==> config.mk <==
export PLATFORM = ihp-sg13g2
export DESIGN_NAME = seq_detect_param
export DESIGN_NICKNAME = d
export VERILOG_FILES = /design/src/rtl/seq_detect_param.sv
export SDC_FILE = /design/constraint.sdc
export NUM_CORES = 1
export LEC_CHECK = 0
export ABC_AREA = 1
export BUFFER_PORTS_ARGS = -buffer_cell sg13g2_buf_2
export CORE_ASPECT_RATIO = 0.8
export CORE_UTILIZATION = 30
export DETAILED_ROUTE_END_ITERATION = 16
export PLACE_DENSITY = 0.57
export SYNTH_ARGS = -nofsm -noshare
export SYNTH_HDL_FRONTEND = slang
export SYNTH_SLANG_ARGS = --single-unit
==> constraint.sdc <==
create_clock -name clk -period 1.5 [get_ports clk]
set_input_delay 0.075 -clock clk [delete_from_list [all_inputs] [get_ports clk]]
set_output_delay 0.075 -clock clk [all_outputs]
set_load 0.05 [all_outputs]
==> src/rtl/seq_detect_param.sv <==
// Parametrised serial sequence detector: matches the last LEN enabled samples of x
// against PATTERN, pulses y one cycle later and keeps a saturating match count.
module seq_detect_param #(
    parameter int             LEN     = 4,
    parameter logic [LEN-1:0] PATTERN = 4'b1011,
    parameter bit             OVERLAP = 1'b1,
    parameter int             CNT_W   = 8
) (
    input  logic             clk,
    input  logic             rst,
    input  logic             en,
    input  logic             x,
    input  logic             cnt_clr,
    output logic             y,
    output logic [CNT_W-1:0] match_cnt,
    output logic             cnt_sat
);

    localparam int             FW      = $clog2(LEN + 1);
    localparam logic [FW-1:0]  FULL    = FW'(LEN);
    localparam logic [CNT_W-1:0] CNT_MAX = '1;

    logic [LEN-1:0] hist, hist_n;
    logic [FW-1:0]  fill, fill_n;
    logic           match;

    // fill gates the compare so reset zeros never alias an all-zero pattern
    always_comb begin
        hist_n = {hist[LEN-2:0], x};
        fill_n = (fill == FULL) ? fill : fill + 1'b1;
        match  = en && (fill_n == FULL) && (hist_n == PATTERN);
    end

    always_ff @(posedge clk or posedge rst) begin
        if (rst) begin
            hist <= '0;
            fill <= '0;
            y    <= 1'b0;
        end else begin
            y <= match;
            if (en) begin
                if (match && !OVERLAP) begin
                    hist <= '0;
                    fill <= '0;
                end else begin
                    hist <= hist_n;
                    fill <= fill_n;
                end
            end
        end
    end

    always_ff @(posedge clk or posedge rst) begin
        if (rst) begin
            match_cnt <= '0;
            cnt_sat   <= 1'b0;
        end else if (cnt_clr) begin
            match_cnt <= '0;
            cnt_sat   <= 1'b0;
        end else if (match && match_cnt != CNT_MAX) begin
            match_cnt <= match_cnt + 1'b1;
            cnt_sat   <= (match_cnt + 1'b1 == CNT_MAX);
        end
    end

endmodule

==> results of run 1 <==
[cell families (layout without fill, tap and decap cells)]
logic type	Yosys count	after routing
xor gates and xnor gates	3	3
AOI/OAI and AO/OA	9	9
buffers and inverters	16	38
and+or+nand+nor	61	61
DFF	16	16
[layout by cell type (no fill, tap or decap), drive strengths merged]
cell type | netlist | final
a21oi | 5 | 5
and2 | 1 | 1
buf | 2 | 24
dfrbpq | 16 | 16
inv | 14 | 14
nand2 | 25 | 25
nand2b | 2 | 2
nand3 | 14 | 14
nand4 | 2 | 2
nor2 | 8 | 8
nor2b | 2 | 2
nor3 | 6 | 6
o21ai | 4 | 4
or3 | 1 | 1
xnor2 | 2 | 2
xor2 | 1 | 1
[cell type report]
class | count | share of cell area, %
Multi-Input combinational cell | 73 | 37.1
Clock buffer | 5 | 4.17
Sequential cell | 16 | 45.0
Inverter | 14 | 4.38
Timing Repair Buffer | 19 | 9.38
[power by group through the flow]
stage	Sequential, W	Combinational [W]	Clock, W
2_1_floorplan	0.000680	0.0000744	0
3_3_place_gp	0.000681	0.0000938	0
3_5_place_dp	0.000682	0.0000959	0
4_1_cts	0.000676	0.0000968	0.000229
5_1_grt	0.000682	0.000111	0.000250
6_report	0.000676	0.0000943	0.000221
[stage by stage]
stage / hold WS [ns] / instances / setup slack [ns] / power, W
after global routing: 0.0417 / 127 / 0.204 / 0.00104
final: 0.0540 / 127 / 0.328 / 0.000991
after CTS: 0.0463 / 127 / 0.335 / 0.00100
after global placement: 0.247 / 122 / 0.352 / 0.000775
after floorplan: 0.134 / 105 / 0.320 / 0.000755
after detailed placement: 0.243 / 122 / 0.352 / 0.000778
[sequential cells by signal, summed over array words and instances (netlist names)]
| register | flops |
|---|---|
| cnt_sat | 1 |
| y | 1 |
| hist | 3 |
| match_cnt | 8 |
| fill | 3 |
[metal layers]
layer	vias up	track usage [%]	part of all wire (%)
Metal3	6	6.08	48
Metal4	0	0	0.67
Metal1	396	-	-
Metal2	322	8.32	52
Metal5	-	0	0
[final timing paths]
kind,from,endpoint,slack (ns)
setup / recovery,match_cnt[2],match_cnt[4],0.33
hold / removal,cnt_clr,match_cnt[6],0.05
setup reg to reg,match_cnt[2],match_cnt[4],0.33
hold reg to reg,fill[2],fill[2],0.28
max in group asynchronous,rst,match_cnt[4],1.10
min in group asynchronous,rst,fill[1],0.11
==> run_results.csv, run 1 <==
group,metric,value,unit
outcome,status,"finished clean",
cts,htreeDepth,2,
detailed_routing,ant_nets,0,
logic_synthesis,ys_seq_area_share,51.0,%
power_and_ir_drop,irDropWorstVdd,2930,uV
detailed_routing,wl_metal3,1210,um
global_routing,antenna_found_initial,0,
logic_synthesis,synth_xor_area_share,2.83,%
global_routing,grt_pass1_vias,744,
logic_synthesis,synth_comb_area_leader,"simple AND/OR/NAND/NOR gates",
setup_path,crit_chain,"nand3_1 -> nor3_2 -> nand4_1 -> nand2_2 -> buf_1 -> nand3_1 -> nand2_1",
hold_path,min_path_cells,2,
cts,cts.clk_slew.worst_paths,0.04,ns
floorplanning,design.core.area,4820,um2
detailed_routing,firstDrtPassIters,4,
sta,rsz0062_at_grt,"no",
floorplanning,taps,0,
logic_synthesis,yosysTopAreaCellShare,51.0,%
placed_design,gp_congestion,0.451,
power_and_ir_drop,p_leak,194,nW
setup_path,crit_cells,7,
layout,final-seq-area,784,um2
cts,cts_buffers,5,
sta,timing.final.crit_period,1.17,ns
logic_synthesis,synth_compound_area_share,5.67,%
layout,fillers,329,
setup_path,rr_worst_depth,7,
flow_run,drv_cap,0,
floorplanning,io_pins,15,
logic_synthesis,ys_top_cells_by_count,"23 x nand2_1, 16 x dfrbpq_1, 14 x inv_1, 14 x nand3_1, 8 x nor2_1",
layout,final_nets,134,
logic_synthesis,synth-simple-area-share,33.5,%
sta,finalHoldViolations,0,
cts,cts_hold_buf,0,
layout,area_growth_syn_to_layout,13.3,%
logic_synthesis,yosys_warnings,1,
logic_synthesis,synth_mux_area_share,0,%
sta,timing.fmax,853,MHz
power_and_ir_drop,comb_power_share,9.5,%
power_and_ir_drop,seq_power_share,68.2,%
layout,n_antenna_cell,0,
setup_path,startpoint_type,"flip-flop",
sta,setup_viol,0,
logic_synthesis,postSynthAreaPerCell,14.6,um2
global_routing,grt_overflow,0,
setup_path,critPathBufInv,1,
floorplanning,dieArea,11400,um2
detailed_routing,dr.first_iter.drc_count,37,
cts,clkSinkCount,16,
cts,clockBufferDepth,2,
detailed_routing,drc,0,
setup_path,slowest_delay,0.24,ns
logic_synthesis,synthMostInstantiatedCell,"nand2_1",
setup_path,crit_family,"simple AND/OR/NAND/NOR gates",
setup_path,critPathSlowestCell,"dfrbpq_1",
power_and_ir_drop,power.internal,0.000814,W
setup_path,worstPathRequired,1.56,ns
sta,drv_fanout,0,
setup_path,critPathMostFrequentCell,"nand3_1",
logic_synthesis,synth_area_leaders,"dfrbpq_1 51%, nand2_1 11%, nand3_1 8.3%, inv_1 5.0%, nor2_1 3.8%",
detailed_routing,vias,724,
sta,finalMaxSlewViolations,0,
layout,multiInputGateArea,646,um2
power_and_ir_drop,p_sw,0.000177,W
placed_design,numPortBuffers,14,
logic_synthesis,synth_top_cell_by_area,"dfrbpq_1",
floorplanning,die-width,115,um
logic_synthesis,synth_nets,110,
logic_synthesis,syn-instance-count,105,
global_routing,grt_max_degree,9,
sta,min_period_over_period,78.1,%
layout,final_area,1740,um2
setup_path,cp_max_fo,7,
cts,ctsResizeCount,0,
detailed_routing,metal4_length,17,um
setup_path,cp-end-kind,"flip-flop",
cts,cts_tree,"built",
sta,worst_pin_slew,0.238,ns
sta,skew,0.00286,ns
detailed_routing,vias_per_cell,5.70,
logic_synthesis,synth_area,1540,um2
cts,cts_root_buffer,"buf_4",
setup_path,cp_data_arrival_time,1.24,ns
layout,drive_above_1_share,18.1,%
detailed_routing,metal2_length,1320,um
floorplanning,row_count,16,
layout,final_core_util,36.1,%
power_and_ir_drop,p_sw_share,17.9,%
detailed_routing,wl_per_cell,20.1,um
cts,postCtsSetupRepairBufs,0,
power_and_ir_drop,p_per_area,569,nW/um2
placed_design,post_dp_cell_area,1670,um2
global_routing,grt_pass1_wl,4260,um
cts,clock_latency,0.18,ns
floorplanning,die_y,99.0,um
global_routing,grt_util_all_layers,3.54,%
logic_synthesis,yosysUniqueCellTypes,20,
placed_design,hpwl,1930,um
sta,finalSetupTns,0,ns
power_and_ir_drop,clockPowerShare,22.3,%
logic_synthesis,synth-main-ff-cell,"dfrbpq_1",
sta,slew_headroom,90.5,%
floorplanning,initial_core_util,31.9,%
logic_synthesis,ys_seq_elements,16,
setup_path,path_class,"reg2reg",
hold_path,hold_class,"in2reg",
detailed_routing,drt-total-wl,2550,um
No activity file was read; power rests on OpenSTA's default activity.
==> run 2, diff against run 1 <==
ABC_AREA = 0   (was 1)
clock period = 1.2 ns   (was 1.5 ns; I/O delays follow)
==> run 2 against run 1 <==
Against the previous run:
- clock power up 25%
- via count fell by 7.7%
- routed wire length grew 4.9%
- setup slack got worse by 0.20 ns
- core utilization shrank 1.9 points
- sequential cell count stayed put
- non-clock buffer count rose by 5
- largest cell class unchanged
- largest power group unchanged
- highest routed layer unchanged
==> run_results.csv, run 2 <==
group,metric,value,unit
setup_path,cp_max_fo,7,
detailed_routing,vias,668,
layout,n_antenna_cell,0,
sta,drv_fanout,0,
sta,timing.fmax,936,MHz
floorplanning,die-width,117,um
detailed_routing,drc,0,
logic_synthesis,ys_seq_elements,16,
outcome,status,"finished clean",
cts,cts_root_buffer,"buf_4",
power_and_ir_drop,p_leak,222,nW
floorplanning,dieArea,11800,um2
layout,final_core_util,34.2,%
logic_synthesis,synth-main-ff-cell,"dfrbpq_1",
floorplanning,io_pins,15,
layout,largestRegisters,"match_cnt (8), fill (3), hist (3)",
logic_synthesis,synth_nets,90,
global_routing,antenna_found_initial,0,
logic_synthesis,synth_area_leaders,"dfrbpq_1 48%, mux2_1 8.9%, nor4_2 8.0%, nor2_1 3.6%, nor2b_1 3.3%",
layout,final-seq-area,784,um2
detailed_routing,vias_per_cell,6.13,
logic_synthesis,ys_top_cells_by_count,"16 x dfrbpq_1, 8 x mux2_1, 8 x nor2_1, 7 x inv_1",
setup_path,critPathMostFrequentCell,"and4_1",
power_and_ir_drop,power,0.00135,W
setup_path,r2r_start,"match_cnt[3]",
cts,clockBufferDepth,2,
logic_synthesis,yosys_warnings,1,
detailed_routing,wl_per_cell,24.5,um
setup_path,cp-end-kind,"flip-flop",
logic_synthesis,postSynthAreaPerCell,19.2,um2
sta,finalSetupTns,0,ns
sta,worst_pin_slew,0.234,ns
layout,largest_reg_flops,8,
hold_path,hold_class,"in2reg",
hold_path,whs_endpoint,"match_cnt[7]",
detailed_routing,firstDrtPassIters,3,
power_and_ir_drop,irDropWorstVdd,4160,uV
detailed_routing,metal2_length,1360,um
setup_path,slowest_delay,0.29,ns
layout,multiInputGateArea,708,um2
layout,fillers,351,
logic_synthesis,yosysUniqueCellTypes,27,
cts,clkSinkCount,16,
global_routing,grt_max_degree,9,
floorplanning,row_count,17,
flow_run,drv_cap,0,
cts,htreeDepth,2,
setup_path,regToRegSetupSlack,0.13,ns
logic_synthesis,ys_seq_area_share,48.1,%
setup_path,worstPathRequired,1.24,ns
sta,skew,0.00208,ns
cts,cts_buffers,5,
detailed_routing,drt-total-wl,2670,um
layout,drive_above_1_share,26.6,%
cts,postCtsSetupRepairBufs,0,
cts,cts.clk_slew.worst_paths,0.04,ns
layout,top_register,"match_cnt",
floorplanning,initial_core_util,30.9,%
sta,slew_headroom,90.6,%
logic_synthesis,synthMostInstantiatedCell,"dfrbpq_1",
logic_synthesis,syn-instance-count,85,
floorplanning,design.core.area,5270,um2
sta,finalHoldViolations,0,
detailed_routing,wl_metal3,1270,um
setup_path,path_class,"reg2reg",
logic_synthesis,yosysTopAreaCellShare,48.1,%
detailed_routing,dr.first_iter.drc_count,56,
setup_path,worst_r2r_endpoint,"cnt_sat",
layout,area_growth_syn_to_layout,10.8,%
global_routing,grt_util_all_layers,3.50,%
placed_design,hpwl,2080,um
setup_path,critPathSlowestCell,"and4_1",
power_and_ir_drop,p_per_area,747,nW/um2
global_routing,grt_pass1_wl,4480,um
floorplanning,die_y,101,um
hold_path,min_path_cells,2,
sta,rsz0062_at_grt,"no",
floorplanning,taps,0,
sta,finalMaxSlewViolations,0,
cts,cts_hold_buf,0,
placed_design,gp_congestion,0.448,
setup_path,cp_data_arrival_time,1.11,ns
placed_design,numPortBuffers,14,
sta,holdWs,0.0552,ns
cts,cts_tree,"built",
layout,final_cells,109,
global_routing,grt_overflow,0,
cts,clock_latency,0.18,ns
hold_path,hold_start,"cnt_clr",
detailed_routing,metal4_length,44,um
logic_synthesis,synth_top_cell_by_area,"dfrbpq_1",
layout,final_cell_mix,"16 x dfrbpq_1, 16 x buf_2, 8 x nor2_1, 8 x mux2_1, 8 x buf_1",
layout,final_nets,116,
sta,setup_viol,0,
global_routing,grt_pass1_vias,716,
setup_path,startpoint_type,"flip-flop",
logic_synthesis,synth_area,1630,um2
sta,timing.final.crit_period,1.07,ns
setup_path,rr_worst_depth,4,
placed_design,dpl.cell_count,104,
cts,ctsResizeCount,0,
sta,min_period_over_period,89.0,%
detailed_routing,ant_nets,0,
setup_path,crit_chain,"and4_1 -> and4_1 -> inv_1 -> a221oi_1",
run 2: cell count changes after synthesis, moves of 6 or more:
| cell | delta |
|---|---|
| mux2_1 | +8 |
| nand2_1 | -19 |
| inv_1 | -7 |
| nand3_1 | -10 |
| nor4_2 | +6 |
run 2: cell families after synthesis:
family	after synthesis	share of synthesized area (%)
AO/OA/AOI/OAI	7	4.34
XOR/XNOR	2	1.78
buffers and inverters	12	8.46
flip-flops	16	48.1
multiplexers	9	10.1
AND/OR/NAND/NOR	39	27.2
run 2: power by group:
group	internal (W)	switching [W]	total, W
sequential	0.000811	0.0000533	0.000865
combinational	0.0000954	0.000114	0.000209
clock	0.000152	0.000123	0.000276
total	0.00106	0.000290	0.00135
run 2: metal layers:
metal | GRT usage (%) | part of all wire [%]
Metal5 | 0 | 0
Metal2 | 8.78 | 51
Metal4 | 0 | 1.6
Metal3 | 5.59 | 47
run 2: layout make-up:
cell class / instances / share of cell area (%)
Clock buffer: 5 / 4.02
Sequential cell: 16 / 43.4
Inverter: 7 / 2.11
Multi-Input combinational cell: 57 / 39.2
Timing Repair Buffer: 24 / 11.3
run 2: critical path, delay by kind of cell, from the launching register on:
family,cells,cell delay [ns]
buffers and inverters,1,0.06
AO/OA/AOI/OAI,1,0.15
flip-flops,1,0.23
AND/OR/NAND/NOR,2,0.49
run 2: worst max-delay path by stage:
stage,from,end,depth (start not counted)
floorplan,match_cnt[2],cnt_sat,5
global placement,hist[2],match_cnt[5],5
detailed placement,match_cnt[3],cnt_sat,4
CTS,match_cnt[3],cnt_sat,4
global route,fill[1],match_cnt[3],5
finish,match_cnt[3],cnt_sat,4
run 2: stage by stage:
step | worst slack [ns] | cell area [um2]
final | 0.131 | 1810
after CTS | 0.124 | 1810
after floorplan | 0.0922 | 1630
after detailed placement | 0.133 | 1730
after global placement | 0.153 | 1730
after global routing | 0.0571 | 1810
==> run 3, diff against run 2 <==
PLACE_DENSITY = 0.55   (was 0.57)
==> run 3 against run 2 <==
Against the previous run:
- sequential cell count unchanged
- worst hold slack lost 0.0077 ns
- design area decreased by 0.80%
- total power shrank 1.5%
- first-iteration DRC count shrank 39%
- clock skew decreased by 0.00058 ns
- maximum frequency is 2.8% lower
- combinational power shrank 7%
- clock power shrank 1%
- critical path type unchanged
- largest cell class unchanged
==> run_results.csv, run 3 (synthesis gave the netlist of run 2 again) <==
group,metric,value,unit
layout,final-seq-area,784,um2
setup_path,critPathSlowestCell,"mux2_1",
flow_run,drv_cap,0,
setup_path,cp_data_arrival_time,1.17,ns
floorplanning,die-width,117,um
layout,fillers,350,
hold_path,hold_class,"in2reg",
setup_path,worstPathRequired,1.27,ns
placed_design,dpl.cell_count,102,
detailed_routing,firstDrtPassIters,4,
sta,timing.final.crit_period,1.10,ns
layout,multiInputGateArea,708,um2
floorplanning,dieArea,11800,um2
power_and_ir_drop,irDropWorstVdd,4340,uV
detailed_routing,vias_per_cell,6.15,
detailed_routing,dr.first_iter.drc_count,34,
cts,ctsResizeCount,0,
layout,final_cell_mix,"16 x dfrbpq_1, 16 x buf_2, 8 x nor2_1, 8 x mux2_1, 7 x inv_1",
cts,cts.clk_slew.worst_paths,0.04,ns
floorplanning,taps,0,
sta,min_period_over_period,91.6,%
setup_path,critPathBufInv,1,
setup_path,path_class,"reg2reg",
cts,clockBufferDepth,2,
floorplanning,design.core.area,5270,um2
detailed_routing,drc,0,
setup_path,crit_family,"simple AND/OR/NAND/NOR gates",
setup_path,cp_max_fo,8,
global_routing,grt_pass1_wl,4000,um
sta,drv_fanout,0,
cts,cts_root_buffer,"buf_4",
global_routing,grt_overflow,0,
cts,clock_latency,0.18,ns
layout,drive_above_1_share,27.1,%
sta,skew,0.00151,ns
power_and_ir_drop,p_leak,223,nW
layout,n_antenna_cell,0,
global_routing,grt_util_all_layers,3.16,%
sta,rsz0062_at_grt,"no",
global_routing,grt_max_degree,9,
detailed_routing,metal4_length,49,um
layout,final_nets,114,
sta,slew_headroom,90.8,%
global_routing,antenna_found_initial,0,
sta,timing.fmax,910,MHz
sta,finalMaxSlewViolations,0,
placed_design,hpwl,1810,um
cts,htreeDepth,2,
cts,clkSinkCount,16,
power_and_ir_drop,p_per_area,742,nW/um2
setup_path,cp-end-kind,"flip-flop",
layout,largest_reg_flops,8,
layout,top_register,"match_cnt",
sta,finalSetupTns,0,ns
layout,largestRegisters,"match_cnt (8), fill (3), hist (3)",
detailed_routing,ant_nets,0,
setup_path,slowest_delay,0.19,ns
floorplanning,io_pins,15,
sta,worst_pin_slew,0.232,ns
detailed_routing,wl_per_cell,22.7,um
cts,cts_tree,"built",
placed_design,gp_congestion,0.439,
detailed_routing,metal2_length,1250,um
sta,holdWs,0.0475,ns
sta,setup_viol,0,
floorplanning,row_count,17,
detailed_routing,drt-total-wl,2430,um
cts,cts_buffers,5,
layout,final_cells,107,
floorplanning,die_y,101,um
layout,area_growth_syn_to_layout,9.91,%
outcome,status,"finished clean",
placed_design,numPortBuffers,14,
global_routing,grt_pass1_vias,668,
cts,cts_hold_buf,0,
sta,finalHoldViolations,0,
power_and_ir_drop,power,0.00133,W
setup_path,crit_chain,"nor2b_2 -> nand4_1 -> buf_2 -> nor4_2 -> mux2_1",
setup_path,startpoint_type,"flip-flop",
floorplanning,initial_core_util,30.9,%
cts,postCtsSetupRepairBufs,0,
detailed_routing,vias,658,
detailed_routing,wl_metal3,1130,um
-- run 3: layout make-up --
| cell class | instances | share of cell area [%] |
|---|---|---|
| clock buffer | 5 | 4.05 |
| inverter | 7 | 2.13 |
| multi-input combinational | 57 | 39.5 |
| sequential | 16 | 43.8 |
| timing repair buffer | 22 | 10.5 |
-- run 3: path summary, 6_finish.rpt --
kind	to	start	slack, ns	cells after the start
max	match_cnt[1]	hist[2]	0.10	5
min	match_cnt[7]	cnt_clr	0.05	2
max reg2reg	match_cnt[1]	hist[2]	0.10	5
min reg2reg	cnt_sat	cnt_sat	0.31	2
max in group asynchronous	match_cnt[0]	rst	0.84	3
min in group asynchronous	fill[0]	rst	0.34	3
-- run 3: per-layer routing --
metal | track usage, % | part of all wire [%] | vias to the layer above
Metal5 | 0 | 0 | -
Metal4 | 0 | 2.0 | 0
Metal3 | 5.23 | 47 | 14
Metal2 | 7.67 | 51 | 283
Metal1 | - | - | 361
-- run 3: per-stage QoR --
step	setup slack (ns)	utilization, %	instance area, um2
floorplan	0.0922	-	1630
global placement	0.118	32.6	1720
finish	0.101	34.0	1790
global route	0.0210	34.0	1790
detailed placement	0.102	32.6	1720
CTS	0.0914	34.0	1790
-- run 3: power by group --
group,switching [W],internal [W]
clock network,0.000120,0.000152
logic,0.000106,0.0000889
registers,0.0000508,0.000812
total,0.000276,0.00105
